<file path="src/rtl/bios_loader.sv">
// Boot-time copy sequencer: moves NEXTOR, FM-BIOS and PAC images from
// serial flash into SD-RAM. Bytes are read from flash one at a time and
// packed little-endian into 16-bit SD-RAM word writes. The MSX bus is held
// in wait until every enabled region has been copied.
`timescale 1ns/1ps
module bios_loader #(
  parameter bit          EN_NEXTOR   = 1'b1,
  parameter bit          EN_FM       = 1'b1,
  parameter bit          EN_PAC      = 1'b1,
  parameter logic [23:0] SRC_NEXTOR  = 24'h10_0000,
  parameter logic [23:0] DST_NEXTOR  = 24'h70_0000,
  parameter logic [23:0] SIZE_NEXTOR = 24'h02_0000,
  parameter logic [23:0] SRC_FM      = 24'h12_0000,
  parameter logic [23:0] DST_FM      = 24'h72_0000,
  parameter logic [23:0] SIZE_FM     = 24'h00_4000,
  parameter logic [23:0] SRC_PAC     = 24'h1F_0000,
  parameter logic [23:0] DST_PAC     = 24'h77_E000,
  parameter logic [23:0] SIZE_PAC    = 24'h00_2000,
  parameter int          START_DELAY = 1024
) (
  input  logic        clk,
  input  logic        reset,
  input  logic        start,
  output logic        flash_req,
  output logic [23:0] flash_addr,
  input  logic        flash_valid,
  input  logic [7:0]  flash_rdata,
  output logic        ram_wr,
  output logic [23:0] ram_addr,
  output logic [15:0] ram_wdata,
  input  logic        ram_ack,
  output logic        busy,
  output logic        done,
  output logic        bus_wait
);

  localparam logic [2:0] S_DELAY  = 3'd0;
  localparam logic [2:0] S_SELECT = 3'd1;
  localparam logic [2:0] S_RD_LO  = 3'd2;
  localparam logic [2:0] S_RD_HI  = 3'd3;
  localparam logic [2:0] S_WRITE  = 3'd4;
  localparam logic [2:0] S_FINISH = 3'd5;

  // A zero delay still spends one cycle in DELAY; the counter terminal
  // value is clamped so the compare stays well defined.
  localparam int DLY_LAST = (START_DELAY > 0) ? START_DELAY - 1 : 0;
  localparam int DW       = (DLY_LAST > 0) ? $clog2(DLY_LAST + 1) : 1;
  localparam logic [DW-1:0] DLY_END = DW'(DLY_LAST);

  localparam logic [2:0] EN_VEC = {EN_PAC, EN_FM, EN_NEXTOR};

  typedef struct packed {
    logic [23:0] src;
    logic [23:0] dst;
    logic [23:0] cnt;
  } region_t;

  // Odd or empty images cannot be packed into whole words.
  if (EN_NEXTOR && (SIZE_NEXTOR[0] || SIZE_NEXTOR == 24'd0)) begin : g_bad_nextor
    $fatal(1, "bios_loader: SIZE_NEXTOR must be even and nonzero");
  end
  if (EN_FM && (SIZE_FM[0] || SIZE_FM == 24'd0)) begin : g_bad_fm
    $fatal(1, "bios_loader: SIZE_FM must be even and nonzero");
  end
  if (EN_PAC && (SIZE_PAC[0] || SIZE_PAC == 24'd0)) begin : g_bad_pac
    $fatal(1, "bios_loader: SIZE_PAC must be even and nonzero");
  end

  logic [2:0]    state, state_nxt;
  logic [DW-1:0] dly_cnt;
  logic [1:0]    rgn;        // index of the next region still to consider
  logic [23:0]   src, dst, cnt;

  logic          sel_found;
  logic [1:0]    sel_idx;
  region_t       sel_desc;

  logic          flash_take, ram_take, dly_done;

  // Responses only count while the matching request is actually up.
  assign flash_take = flash_req & flash_valid;
  assign ram_take   = ram_wr & ram_ack;
  assign dly_done   = (state == S_DELAY) && (dly_cnt == DLY_END);

  // Pick the lowest-numbered enabled region at or after rgn.
  always_comb begin
    sel_found = 1'b0;
    sel_idx   = 2'd0;
    sel_desc  = '0;
    for (int i = 2; i >= 0; i--) begin
      if (EN_VEC[i] && (i >= int'(rgn))) begin
        sel_found = 1'b1;
        sel_idx   = 2'(i);
      end
    end
    case (sel_idx)
      2'd0:    sel_desc = {SRC_NEXTOR, DST_NEXTOR, SIZE_NEXTOR >> 1};
      2'd1:    sel_desc = {SRC_FM,     DST_FM,     SIZE_FM     >> 1};
      default: sel_desc = {SRC_PAC,    DST_PAC,    SIZE_PAC    >> 1};
    endcase
  end

  // Next-state decode.
  always_comb begin
    state_nxt = state;
    case (state)
      S_DELAY:  if (dly_done) state_nxt = S_SELECT;
      S_SELECT: state_nxt = sel_found ? S_RD_LO : S_FINISH;
      S_RD_LO:  if (flash_take) state_nxt = S_RD_HI;
      S_RD_HI:  if (flash_take) state_nxt = S_WRITE;
      S_WRITE:  if (ram_take) state_nxt = (cnt == 24'd1) ? S_SELECT : S_RD_LO;
      S_FINISH: if (start) state_nxt = S_DELAY;
      default:  state_nxt = S_DELAY;
    endcase
  end

  // State register; reset always lands in DELAY so the copy restarts.
  always_ff @(posedge clk or posedge reset) begin
    if (reset) state <= S_DELAY;
    else       state <= state_nxt;
  end

  // Post-reset / post-start idle counter.
  always_ff @(posedge clk or posedge reset) begin
    if (reset)                 dly_cnt <= '0;
    else if (state != S_DELAY) dly_cnt <= '0;
    else if (!dly_done)        dly_cnt <= dly_cnt + 1'b1;
    else                       dly_cnt <= '0;
  end

  // Region bookkeeping: source/destination pointers and remaining words.
  always_ff @(posedge clk or posedge reset) begin
    if (reset) begin
      rgn <= 2'd0;
      src <= '0;
      dst <= '0;
      cnt <= '0;
    end else begin
      case (state)
        S_SELECT: if (sel_found) begin
          src <= sel_desc.src;
          dst <= sel_desc.dst;
          cnt <= sel_desc.cnt;
          rgn <= sel_idx + 2'd1;
        end
        S_RD_LO, S_RD_HI: if (flash_take) src <= src + 24'd1;
        S_WRITE: if (ram_take) begin
          dst <= dst + 24'd2;
          cnt <= cnt - 24'd1;
        end
        S_FINISH: if (start) rgn <= 2'd0;
        default: ;
      endcase
    end
  end

  // Flash port: raise the request one cycle after entering a read state,
  // which also guarantees an idle cycle between consecutive requests.
  always_ff @(posedge clk or posedge reset) begin
    if (reset) begin
      flash_req  <= 1'b0;
      flash_addr <= '0;
    end else if (state == S_RD_LO || state == S_RD_HI) begin
      if (!flash_req) begin
        flash_req  <= 1'b1;
        flash_addr <= src;
      end else if (flash_valid) begin
        flash_req  <= 1'b0;
      end
    end
  end

  // SD-RAM port: assemble the word, then hold addr/data until acked.
  always_ff @(posedge clk or posedge reset) begin
    if (reset) begin
      ram_wr    <= 1'b0;
      ram_addr  <= '0;
      ram_wdata <= '0;
    end else begin
      if (state == S_RD_LO && flash_take) ram_wdata[7:0] <= flash_rdata;
      if (state == S_RD_HI && flash_take) begin
        ram_wdata[15:8] <= flash_rdata;
        ram_wr          <= 1'b1;
        ram_addr        <= dst & ~24'd1;
      end
      if (state == S_WRITE && ram_take) ram_wr <= 1'b0;
    end
  end

  // Status: busy and bus_wait track together; done holds until a start.
  always_ff @(posedge clk or posedge reset) begin
    if (reset) begin
      busy     <= 1'b1;
      bus_wait <= 1'b1;
      done     <= 1'b0;
    end else if (state == S_FINISH) begin
      busy     <= start;
      bus_wait <= start;
      done     <= ~start;
    end
  end

endmodule

</file>
<file path="config.mk">
export PLATFORM = ihp-sg13g2
export DESIGN_NAME = bios_loader
export DESIGN_NICKNAME = d
export VERILOG_FILES = /design/src/rtl/bios_loader.sv
export SDC_FILE = /design/constraint.sdc
export NUM_CORES = 1
export LEC_CHECK = 0
export BUFFER_PORTS_ARGS = -buffer_cell sg13g2_buf_4
export CAP_MARGIN = 20
export CORE_MARGIN = 18
export CORE_UTILIZATION = 63
export CTS_CLUSTER_DIAMETER = 200
export DETAILED_ROUTE_END_ITERATION = 10
export HOLD_SLACK_MARGIN = 0.08
export PLACE_DENSITY = 0.86
export SYNTH_ARGS = -nofsm -noshare
export SYNTH_HDL_FRONTEND = slang
export SYNTH_SLANG_ARGS = --single-unit
</file>
<file path="constraint.sdc">
create_clock -name clk -period 8.6 [get_ports clk]
set_clock_uncertainty 0.15 [all_clocks]
set_input_delay 1.72 -clock clk [delete_from_list [all_inputs] [get_ports clk]]
set_output_delay 1.72 -clock clk [all_outputs]
set_load 0.005 [all_outputs]
</file>
# Yosys cells after proc, flatten, opt, wreduce, memory -nomap -nowiden
# Index checks and enable logic that the tools add are counted.
# totals
register_bits	154
output_inout_bits	69
word_cells	92
# classes
addsub	5
magnitude_cmp	3
eq_ne	15
mux	33
bitwise	4
n_reduce_logical	18
# op_table
operator	count
2-to-1 mux 24 bit	6
one-hot mux 24 bit (2 select lines)	3
one-hot mux 68 bit (2 select lines)	1
adder 24 x 1 -> 24 bit (second input constant)	1
adder 24 x 2 -> 24 bit (second input constant)	1
equality test 24 x 1 -> 1 bit (second input constant)	1
subtractor 24 x 1 -> 24 bit (second input constant)	1
2-to-1 mux 10 bit	2
2-to-1 mux 3 bit	6
one-hot mux 3 bit (6 select lines)	1
!= test 2 bit (second input constant)	7
2-to-1 mux 2 bit	6
adder 10 x 1 -> 10 bit (second input constant)	1
equality test 10 bit (second input constant)	1
AND reduction 3 bit	3
nonzero test 2 bit	4
2-to-1 mux 1 bit	7
equality test 3 x 2 -> 1 bit (second input constant)	2
equality test 3 bit (second input constant)	2
AND reduction 5 bit	1
greater-or-equal comparator 1 x 2 -> 1 bit (first input constant)	2
logical AND 1 bit	4
one-hot mux 2 bit (2 select lines)	1
equality test 3 x 1 -> 1 bit (second input constant)	1
11 further kinds	13

# Depth between registers and ports, before layout
# Gate-level depths: netlist of the first run.
# depth
word_depth	8
ltp_mapped	9
ltp_nobuf	5

# Worst setup path after synthesis of the first run
# No wires, ideal clock.
# synth_path
kind	in2reg
start	input port ram_ack
end	register cnt[18]
setup_time_ns	0.122
arrival_time_ns	2.495
slack_ns	5.833
path_stages	7
path_buffers	2
cell_sequence	and2_1 -> and3_1 -> buf_2 -> buf_1 -> nand4_1 -> xor2_1 -> nor2_1
# synth_via
elab_chain_cells	3
# synth_rtl
element	line	rtl
from (decl)	31	input logic ram_ack,
AND 1 bit	82	assign ram_take = ram_wr & ram_ack;
!= test 2 bit (no line)	n/a	
AND reduction 3 bit (no line)	n/a	
to (signal assigned)	143	cnt <= sel_desc.cnt;
to (signal assigned)	149	cnt <= cnt - 24'd1;
to (decl)	72	logic [23:0] src, dst, cnt;
# Every way passes these cells.
# A chain may end at the register's enable or synchronous reset.

==> flow_metrics.tcl, run 1 <==
set metrics [dict create \
    drt_iter0_drc 417 \
    dr_wl_metal4_microns 1590 \
    yosys.area.top_type_share_pct 56.7 \
    routabilityCongestion 0.529 \
    drc 0 \
    rr_startpoint "state[2]" \
    min_period_ns 2.93 \
    violations "fanout limit" \
    wl_metal3_microns 10800 \
    vias 5936 \
    die_height_microns 181 \
    clock_sink_count 153 \
    wl_per_cell_microns 29.5 \
    rsz0062_at_grt "false" \
    hold_viol_final 0 \
    critPathCaptureType "asynchronous set/reset pin" \
    placed_cells 793 \
    critPathArrivalTime_ns 2.96 \
    maxSlewViolCount 0 \
    ys_types 32 \
    hold_class "reg -> reg" \
    synthTopCellsByCount "dfrbpq_1 (153), mux2_1 (66), o21ai_1 (60), nor2_1 (55), nand2_1 (47)" \
    yosys.area_share.simple_pct 18.8 \
    n_tap_cell 0 \
    synthCells 704 \
    place_ws_ns 5.31 \
    fill_cells 756 \
    critPathMaxFanout 8 \
    grt_overflow_total 0 \
    crit_type "in -> async" \
    numPortBuffers 80 \
    worstMarginPinSlew_ns 0.563 \
    syn-cell-area_sq_um 13200 \
    min_period_over_period_pct 34.0 \
    tns_ns 0 \
    max-slew-margin-rel_pct 77.6 \
    core-area_sq_um 20800 \
    avgSynthCellArea_sq_um 18.8 \
    nets 857 \
    drv_fanout 1 \
    diodes 0 \
    wl_metal2_microns 12600 \
    holdBufCountCts 0 \
    dr.pass1.iters 5 \
    syn_nets 717 \
    cts_resized 0 \
    synth-seq-cells 153 \
    dieArea_sq_um 32700 \
    num_rows 38 \
    setup_viol 0 \
    power_density_nw_per_um2 164 \
    synth_comb_area_leader "simple AND/OR/NAND/NOR gates" \
    stdcell_count 849 \
    grt_pass1_wl_microns 40600 \
    tritoncts "built" \
    start_util_pct 63.7 \
    finalWirelength_microns 25100 \
    grt_max_degree 17 \
    power_mw 2.62 \
    synth.area.top_cells "dfrbpq_1 (57%), mux2_1 (9.1%), o21ai_1 (4.1%), nor2_1 (3.0%), nand3_1 (2.8%)" \
    synth_compound_area_share_pct 8.41 \
    max_freq_ghz 0.342 \
    path_clk_slew_ns 0.02 \
    status "complete, but fails checks" \
    dp_hpwl_microns 17500 \
    syn2layout_area_growth_pct 20.5 \
    hold_depth 2 \
    required_ns 8.63 \
    cts_inserted_buffers 49 \
    synth_flop_cell "dfrbpq_1" \
    htree_num_levels 5 \
    max_cap_viol_count 0 \
    ys_seq_area_share_pct 56.7 \
    antenna_found_initial 0 \
    synth_top_area_cell "dfrbpq_1" \
    holdCritStartpoint "ram_addr[18]" \
    grt_usage_pct 10.4 \
    cts_setup_buffers 0 \
    grt_pass1_vias 6013 \
    fin_ws_ns 5.67 \
    startpoint_type "input port" \
    crit_start "reset" \
    ir_drop_uv 2930 \
    clock_path_buffers 3 \
    drive_gt1_share_pct 15.8 \
    vias_per_cell 6.99 \
    synth.most_common_cell "dfrbpq_1" \
    leakagePower_nw 445 \
    die_w_microns 181 \
    clock_latency_ns 0.37 \
    synth-xor-area-share_pct 2.53 \
    synthMuxAreaShare_pct 9.06 \
    ys_warn_count 1 \
    rr_worst_depth 6 \
    ioPinCount 82 \
    drtAntennaViolNets 0 \
    cts_root_buf "buf_8" \
]
==> layer usage <==
metal	global-route usage, %	part of all wire [%]
Metal2	27.1	50
Metal3	15.4	43
Metal4	0.848	6.3
Metal5	0	0.072
==> area by class of cell <==
cell class                 instances  area [sq um]  area share [%]
sequential                       153          7500            47.1
timing repair buffer             141          1600            10.1
tie                                1          7.26          0.0456
inverter                          27           147           0.923
clock buffer                      49          1500            9.44
clock inverter                     7          38.1           0.239
multi-input combinational        471          5130            32.2
==> cells in the final DEF (no fill, tap or decap), drive strengths merged, types with 6 or more instances in the layout <==
cell type and count:
nand2 47, nor3 15, nor2b 6, o21ai 60, and3 8, nand4 22
or2 6, a21o 11, inv 34, or3 8, and4 7, xor2 11
buf 190, dfrbpq 153, nand2b 13, xnor2 12, nand3 41, nor4 12
nor2 56, and2 14, nand3b 6, or4 6, a21oi 36, mux2 66
==> worst max-delay path: stages <==
cell	delay, ns
buf_4	0.06
inv_1	0.10
buf_1	0.22
buf_1	0.23
buf_1	0.21
buf_1	0.18
buf_1	0.24
==> registers in the layout, summed over array words and instances (netlist names) <==
| register | cells |
|---|---|
| rgn | 2 |
| cnt | 24 |
| done | 1 |
| flash_req | 1 |
| dly_cnt | 10 |
| state | 3 |
| src | 24 |
| flash_addr | 24 |
| dst | 23 |
| ram_wr | 1 |
| bus_wait | 1 |
| ram_wdata | 16 |
| ram_addr | 23 |
==> through the flow <==
step / utilization (%) / hold slack [ns] / cell area, sq um
global route: 76.7 / 0.169 / 15900
finish: 76.7 / 0.148 / 15900
detailed placement: 69.3 / 0.146 / 14400
CTS: 76.7 / 0.154 / 15900
floorplan: - / 0.120 / 13200
global placement: 69.3 / 0.135 / 14400
==> worst paths after layout <==
| path | to | slack, ns |
|---|---|---|
| max in group clk | ram_wdata[15] | 5.71 |
| worst min register to register | ram_addr[18] | 0.15 |
| worst min-delay path | ram_addr[18] | 0.15 |
| min in group asynchronous | src[21] | 1.49 |
| worst max register to register | flash_addr[14] | 6.66 |
| worst max-delay path | dst[20] | 5.67 |
==> cell families after synthesis <==
family,count (synthesis)
compound gates,115
xor+xnor,23
buf+inv,79
flops,153
mux,66
other cells,1
simple gates,267
==> report_power, final <==
part	total, mW	internal, mW	switching, mW
Clock	0.800	0.553	0.246
Combinational	0.504	0.247	0.257
Sequential	1.31	1.21	0.106
Note: power is estimated with default switching activity, not from simulation.
==> run 2, diff against run 1 <==
- CORE_UTILIZATION: 63 -> 53
- PLACE_DENSITY: 0.86 -> 0.76
- clock period: 8.6 -> 2.35 ns (I/O delays scaled with it)
==> flow_metrics.tcl, run 2 (synthesized netlist as in run 1, its figures left out) <==
set metrics [dict create \
    status "complete, but fails checks" \
    violations "fanout limit" \
    drt_iter0_drc 329 \
    holdBufCountCts 0 \
    drc 0 \
    start_util_pct 54.2 \
    tritoncts "built" \
    critical_path.max_stage_delay_ns 0.30 \
    cpMostUsedCell "buf_1" \
    fill_cells 1145 \
    max-slew-margin-rel_pct 80.7 \
    drv_fanout 1 \
    max_cap_viol_count 0 \
    critPathArrivalTime_ns 1.92 \
    layout_common_cells "dfrbpq_1 (153), buf_4 (81), mux2_1 (66)" \
    path_clk_slew_ns 0.03 \
    cts_setup_buffers 0 \
    hold_viol_final 0 \
    pwr-share-seq_pct 50.2 \
    tns_ns 0 \
    crit_type "reg -> reg" \
    multi_input_area_sq_um 5130 \
    critPathCaptureType "register" \
    syn2layout_area_growth_pct 21.1 \
    grt_max_degree 17 \
    finalInstanceArea_sq_um 16000 \
    drtAntennaViolNets 0 \
    clock_path_buffers 3 \
    reg2reg_slack_ns 0.52 \
    whs_endpoint "ram_addr[18]" \
    cp_top_family "simple AND/OR/NAND/NOR gates" \
    required_ns 2.44 \
    path_cells "nand4_1 > nor4_2 > buf_1 > buf_1 > nand3_1 > or3_1 > a21oi_1" \
    combPwrFrac_pct 19.3 \
    power_mw 9.53 \
    numPortBuffers 80 \
    ir_drop_uv 8780 \
    wl_per_cell_microns 28.0 \
    drive_gt1_share_pct 16.5 \
    nets 865 \
    grt_overflow_total 0 \
    crit_slowest_cell "nor4_2" \
    p_sw_mw 2.17 \
    htree_num_levels 5 \
    max_freq_ghz 0.546 \
    worstMarginPinSlew_ns 0.483 \
    vias_per_cell 6.67 \
    placed_cell_area_sq_um 14500 \
    cts_resized 0 \
    maxSlewViolCount 0 \
    rr_worst_depth 7 \
    antenna_found_initial 0 \
    power_density_nw_per_um2 595 \
    p_int_mw 7.35 \
    setup_viol 0 \
    ioPinCount 82 \
    hold_depth 2 \
    n_tap_cell 0 \
    largestRegisters "cnt (24), flash_addr (24), src (24)" \
    critPathMaxFanout 8 \
    final_common_cell "dfrbpq_1" \
    dp_hpwl_microns 17400 \
    power_switching_share_pct 22.8 \
    r2r-end "src[20]" \
    num_rows 41 \
    vias 5718 \
    cts_inserted_buffers 49 \
    pwr-share-clk_pct 30.5 \
    routabilityCongestion 0.506 \
    leakagePower_nw 647 \
    die_w_microns 194 \
    clock_latency_ns 0.37 \
    hold_class "reg -> reg" \
    grt_usage_pct 8.76 \
    cts_root_buf "buf_8" \
    rr_startpoint "src[1]" \
    rsz0062_at_grt "false" \
    min_period_ns 1.83 \
    grt_pass1_wl_microns 38800 \
    core-area_sq_um 24400 \
    fin_hold_ws_ns 0.136 \
    grt_pass1_vias 5871 \
    diodes 0 \
    holdCritStartpoint "ram_addr[18]" \
    min_period_over_period_pct 78.0 \
    dieArea_sq_um 37600 \
    startpoint_type "register" \
    crit_buf_inv 2 \
    finalWirelength_microns 24000 \
    dr.pass1.iters 5 \
    register_area_sq_um 7500 \
    crit_start "src[1]" \
    clock_sink_count 153 \
    die_height_microns 194 \
]
## run 2: worst register-to-register path, delay by kind of cell, from the launching register on
kind	cells	stage delay [ns]
DFF	1	0.25
AOI/OAI and AO/OA	1	0.09
buffers and inverters	2	0.34
and+or+nand+nor	4	0.89
## run 2: worst max path at each step
stage                     slack, ns      endpoint  cells after the start
after floorplan                0.19      bus_wait                      1
after global placement         0.60  ram_wdata[2]                      5
after detailed placement       0.57       src[20]                      7
after CTS                      0.54       src[20]                      7
after global routing           0.37       src[17]                      7
final                          0.52       src[20]                      7
## run 2: layer usage
metal	global-route usage (%)	up-vias	routed length, microns
Metal1	-	2888	-
Metal2	22.0	2669	12300
Metal3	13.5	159	10800
Metal4	0.486	2	885
Metal5	0	-	18
## run 2: area by class of cell
type | instances | area share (%)
Clock inverter | 7 | 0.238
Multi-Input combinational cell | 471 | 32.1
Timing Repair Buffer | 149 | 10.5
Clock buffer | 49 | 9.40
Tie cell | 1 | 0.0454
Sequential cell | 153 | 46.8
Inverter | 27 | 0.930
## run 2: power by group through the flow
stage	Sequential [mW]	Clock [mW]	Combinational (mW)
2_1_floorplan	4.67	0	1.19
3_3_place_gp	4.79	0	1.76
3_5_place_dp	4.81	0	1.81
4_1_cts	4.79	2.94	1.83
5_1_grt	4.85	3.07	2.02
6_report	4.78	2.90	1.84
## run 2: stage by stage
stage | std cells | util, % | worst slack, ns
5_1_grt | 857 | 65.6 | 0.372
4_1_cts | 857 | 65.6 | 0.545
3_5_place_dp | 801 | 59.3 | 0.565
3_3_place_gp | 801 | 59.3 | 0.596
2_1_floorplan | 704 | - | 0.193
6_report | 857 | 65.6 | 0.518
==> run 3, diff against run 2 <==
- CORE_UTILIZATION: 53 -> 58
- PLACE_DENSITY: 0.76 -> 0.8
- clock period: 2.35 -> 1.9 ns (I/O delays scaled with it)
==> flow_metrics.tcl, run 3 (synthesized netlist as in run 1, its figures left out) <==
set metrics [dict create \
    syn2layout_area_growth_pct 22.4 \
    status "complete, but fails checks" \
    grt_max_degree 17 \
    tns_ns 0 \
    nets 877 \
    ioPinCount 82 \
    critPathArrivalTime_ns 1.79 \
    clock_path_buffers 3 \
    reg2reg_slack_ns 0.21 \
    cts_root_buf "buf_8" \
    dr.pass1.iters 4 \
    min_period_over_period_pct 89.1 \
    clock_latency_ns 0.37 \
    dieArea_sq_um 35000 \
    maxSlewViolCount 0 \
    power_mw 11.8 \
    cts_resized 0 \
    routabilityCongestion 0.498 \
    cts_setup_buffers 0 \
    dp_hpwl_microns 17200 \
    startpoint_type "register" \
    max_freq_ghz 0.590 \
    required_ns 2.00 \
    min_period_ns 1.69 \
    drive_gt1_share_pct 16.3 \
    numPortBuffers 80 \
    cts_inserted_buffers 49 \
    max_cap_viol_count 0 \
    drt_iter0_drc 349 \
    worstMarginPinSlew_ns 0.458 \
    critPathMaxFanout 8 \
    finalWirelength_microns 24500 \
    max-slew-margin-rel_pct 81.7 \
    ir_drop_uv 10800 \
    final_common_cell "dfrbpq_1" \
    die_height_microns 187 \
    utilization_pct 72.8 \
    drtAntennaViolNets 0 \
    hold_viol_final 0 \
    tritoncts "built" \
    grt_pass1_vias 5916 \
    wl_metal2_microns 13100 \
    layout_common_cells "dfrbpq_1 (153), buf_4 (81), mux2_1 (66)" \
    wl_per_cell_microns 28.2 \
    vias_per_cell 6.59 \
    critPathCaptureType "register" \
    core-area_sq_um 22200 \
    antenna_found_initial 0 \
    violations "fanout limit" \
    clock_sink_count 153 \
    power_density_nw_per_um2 731 \
    diodes 0 \
    place_ws_ns 0.214 \
    hold_class "in -> reg" \
    die_w_microns 187 \
    crit_type "reg -> reg" \
    htree_num_levels 5 \
    num_rows 39 \
    drv_fanout 1 \
    setup_viol 0 \
    dr_wl_metal4_microns 669 \
    vias 5724 \
    rsz0062_at_grt "false" \
    fin_ws_ns 0.206 \
    grt_pass1_wl_microns 39300 \
    drc 0 \
    wl_metal3_microns 10700 \
    grt_overflow_total 0 \
    start_util_pct 59.5 \
    largestRegisters "cnt (24), flash_addr (24), src (24)" \
    path_clk_slew_ns 0.03 \
    leakagePower_nw 516 \
    grt_usage_pct 9.64 \
    n_tap_cell 0 \
    fin_hold_ws_ns 0.0992 \
]
run 3: cell type report:
| class | count | area [sq um] |
|---|---|---|
| Clock buffer | 49 | 1500 |
| Multi-Input combinational cell | 471 | 5130 |
| Tie cell | 1 | 7.26 |
| Timing Repair Buffer | 161 | 1850 |
| Fill cell | 894 | 6040 |
| Inverter | 27 | 152 |
| Sequential cell | 153 | 7500 |
| Clock inverter | 7 | 38.1 |
run 3: timing repair:
action / CTS / global route
hold buffers: 9 / 0
hold endpoints to repair: 17 / 0
setup endpoints to repair: 0 / 0
run 3: worst paths after layout:
path / from / endpoint / depth (start not counted)
setup / recovery: state[2] / ram_addr[11] / 6
hold / removal: start / done / 3
setup reg to reg: state[2] / ram_addr[11] / 6
hold reg to reg: ram_addr[18] / ram_addr[18] / 2
max in group asynchronous: reset / flash_addr[18] / 5
min in group asynchronous: reset / dly_cnt[8] / 3
run 3: metal layers:
metal	global-route usage [%]	vias up	part of all wire, %
Metal1	-	2906	-
Metal2	25.0	2681	54
Metal3	14.6	135	44
Metal4	0.116	2	2.7
Metal5	0	-	0.078
run 3: stage by stage:
step           cell area (sq um)  cells
3_5_place_dp               14500    804
3_3_place_gp               14500    804
4_1_cts                    16200    869
6_report                   16200    869
2_1_floorplan              13200    704
5_1_grt                    16200    869
run 3: where the power goes:
part	switching, mW	total (mW)	internal, mW
sequential	0.484	5.95	5.46
combinational	1.14	2.29	1.15
clock	1.09	3.59	2.50
total	2.71	11.8	9.12
run 3: worst max-delay path: stages, from the launching register on:
cell,delay (ns)
dfrbpq_1,0.21
buf_1,0.14
nand2b_1,0.22
nor2_2,0.16
nand2_1,0.29
buf_1,0.23
mux2_1,0.17
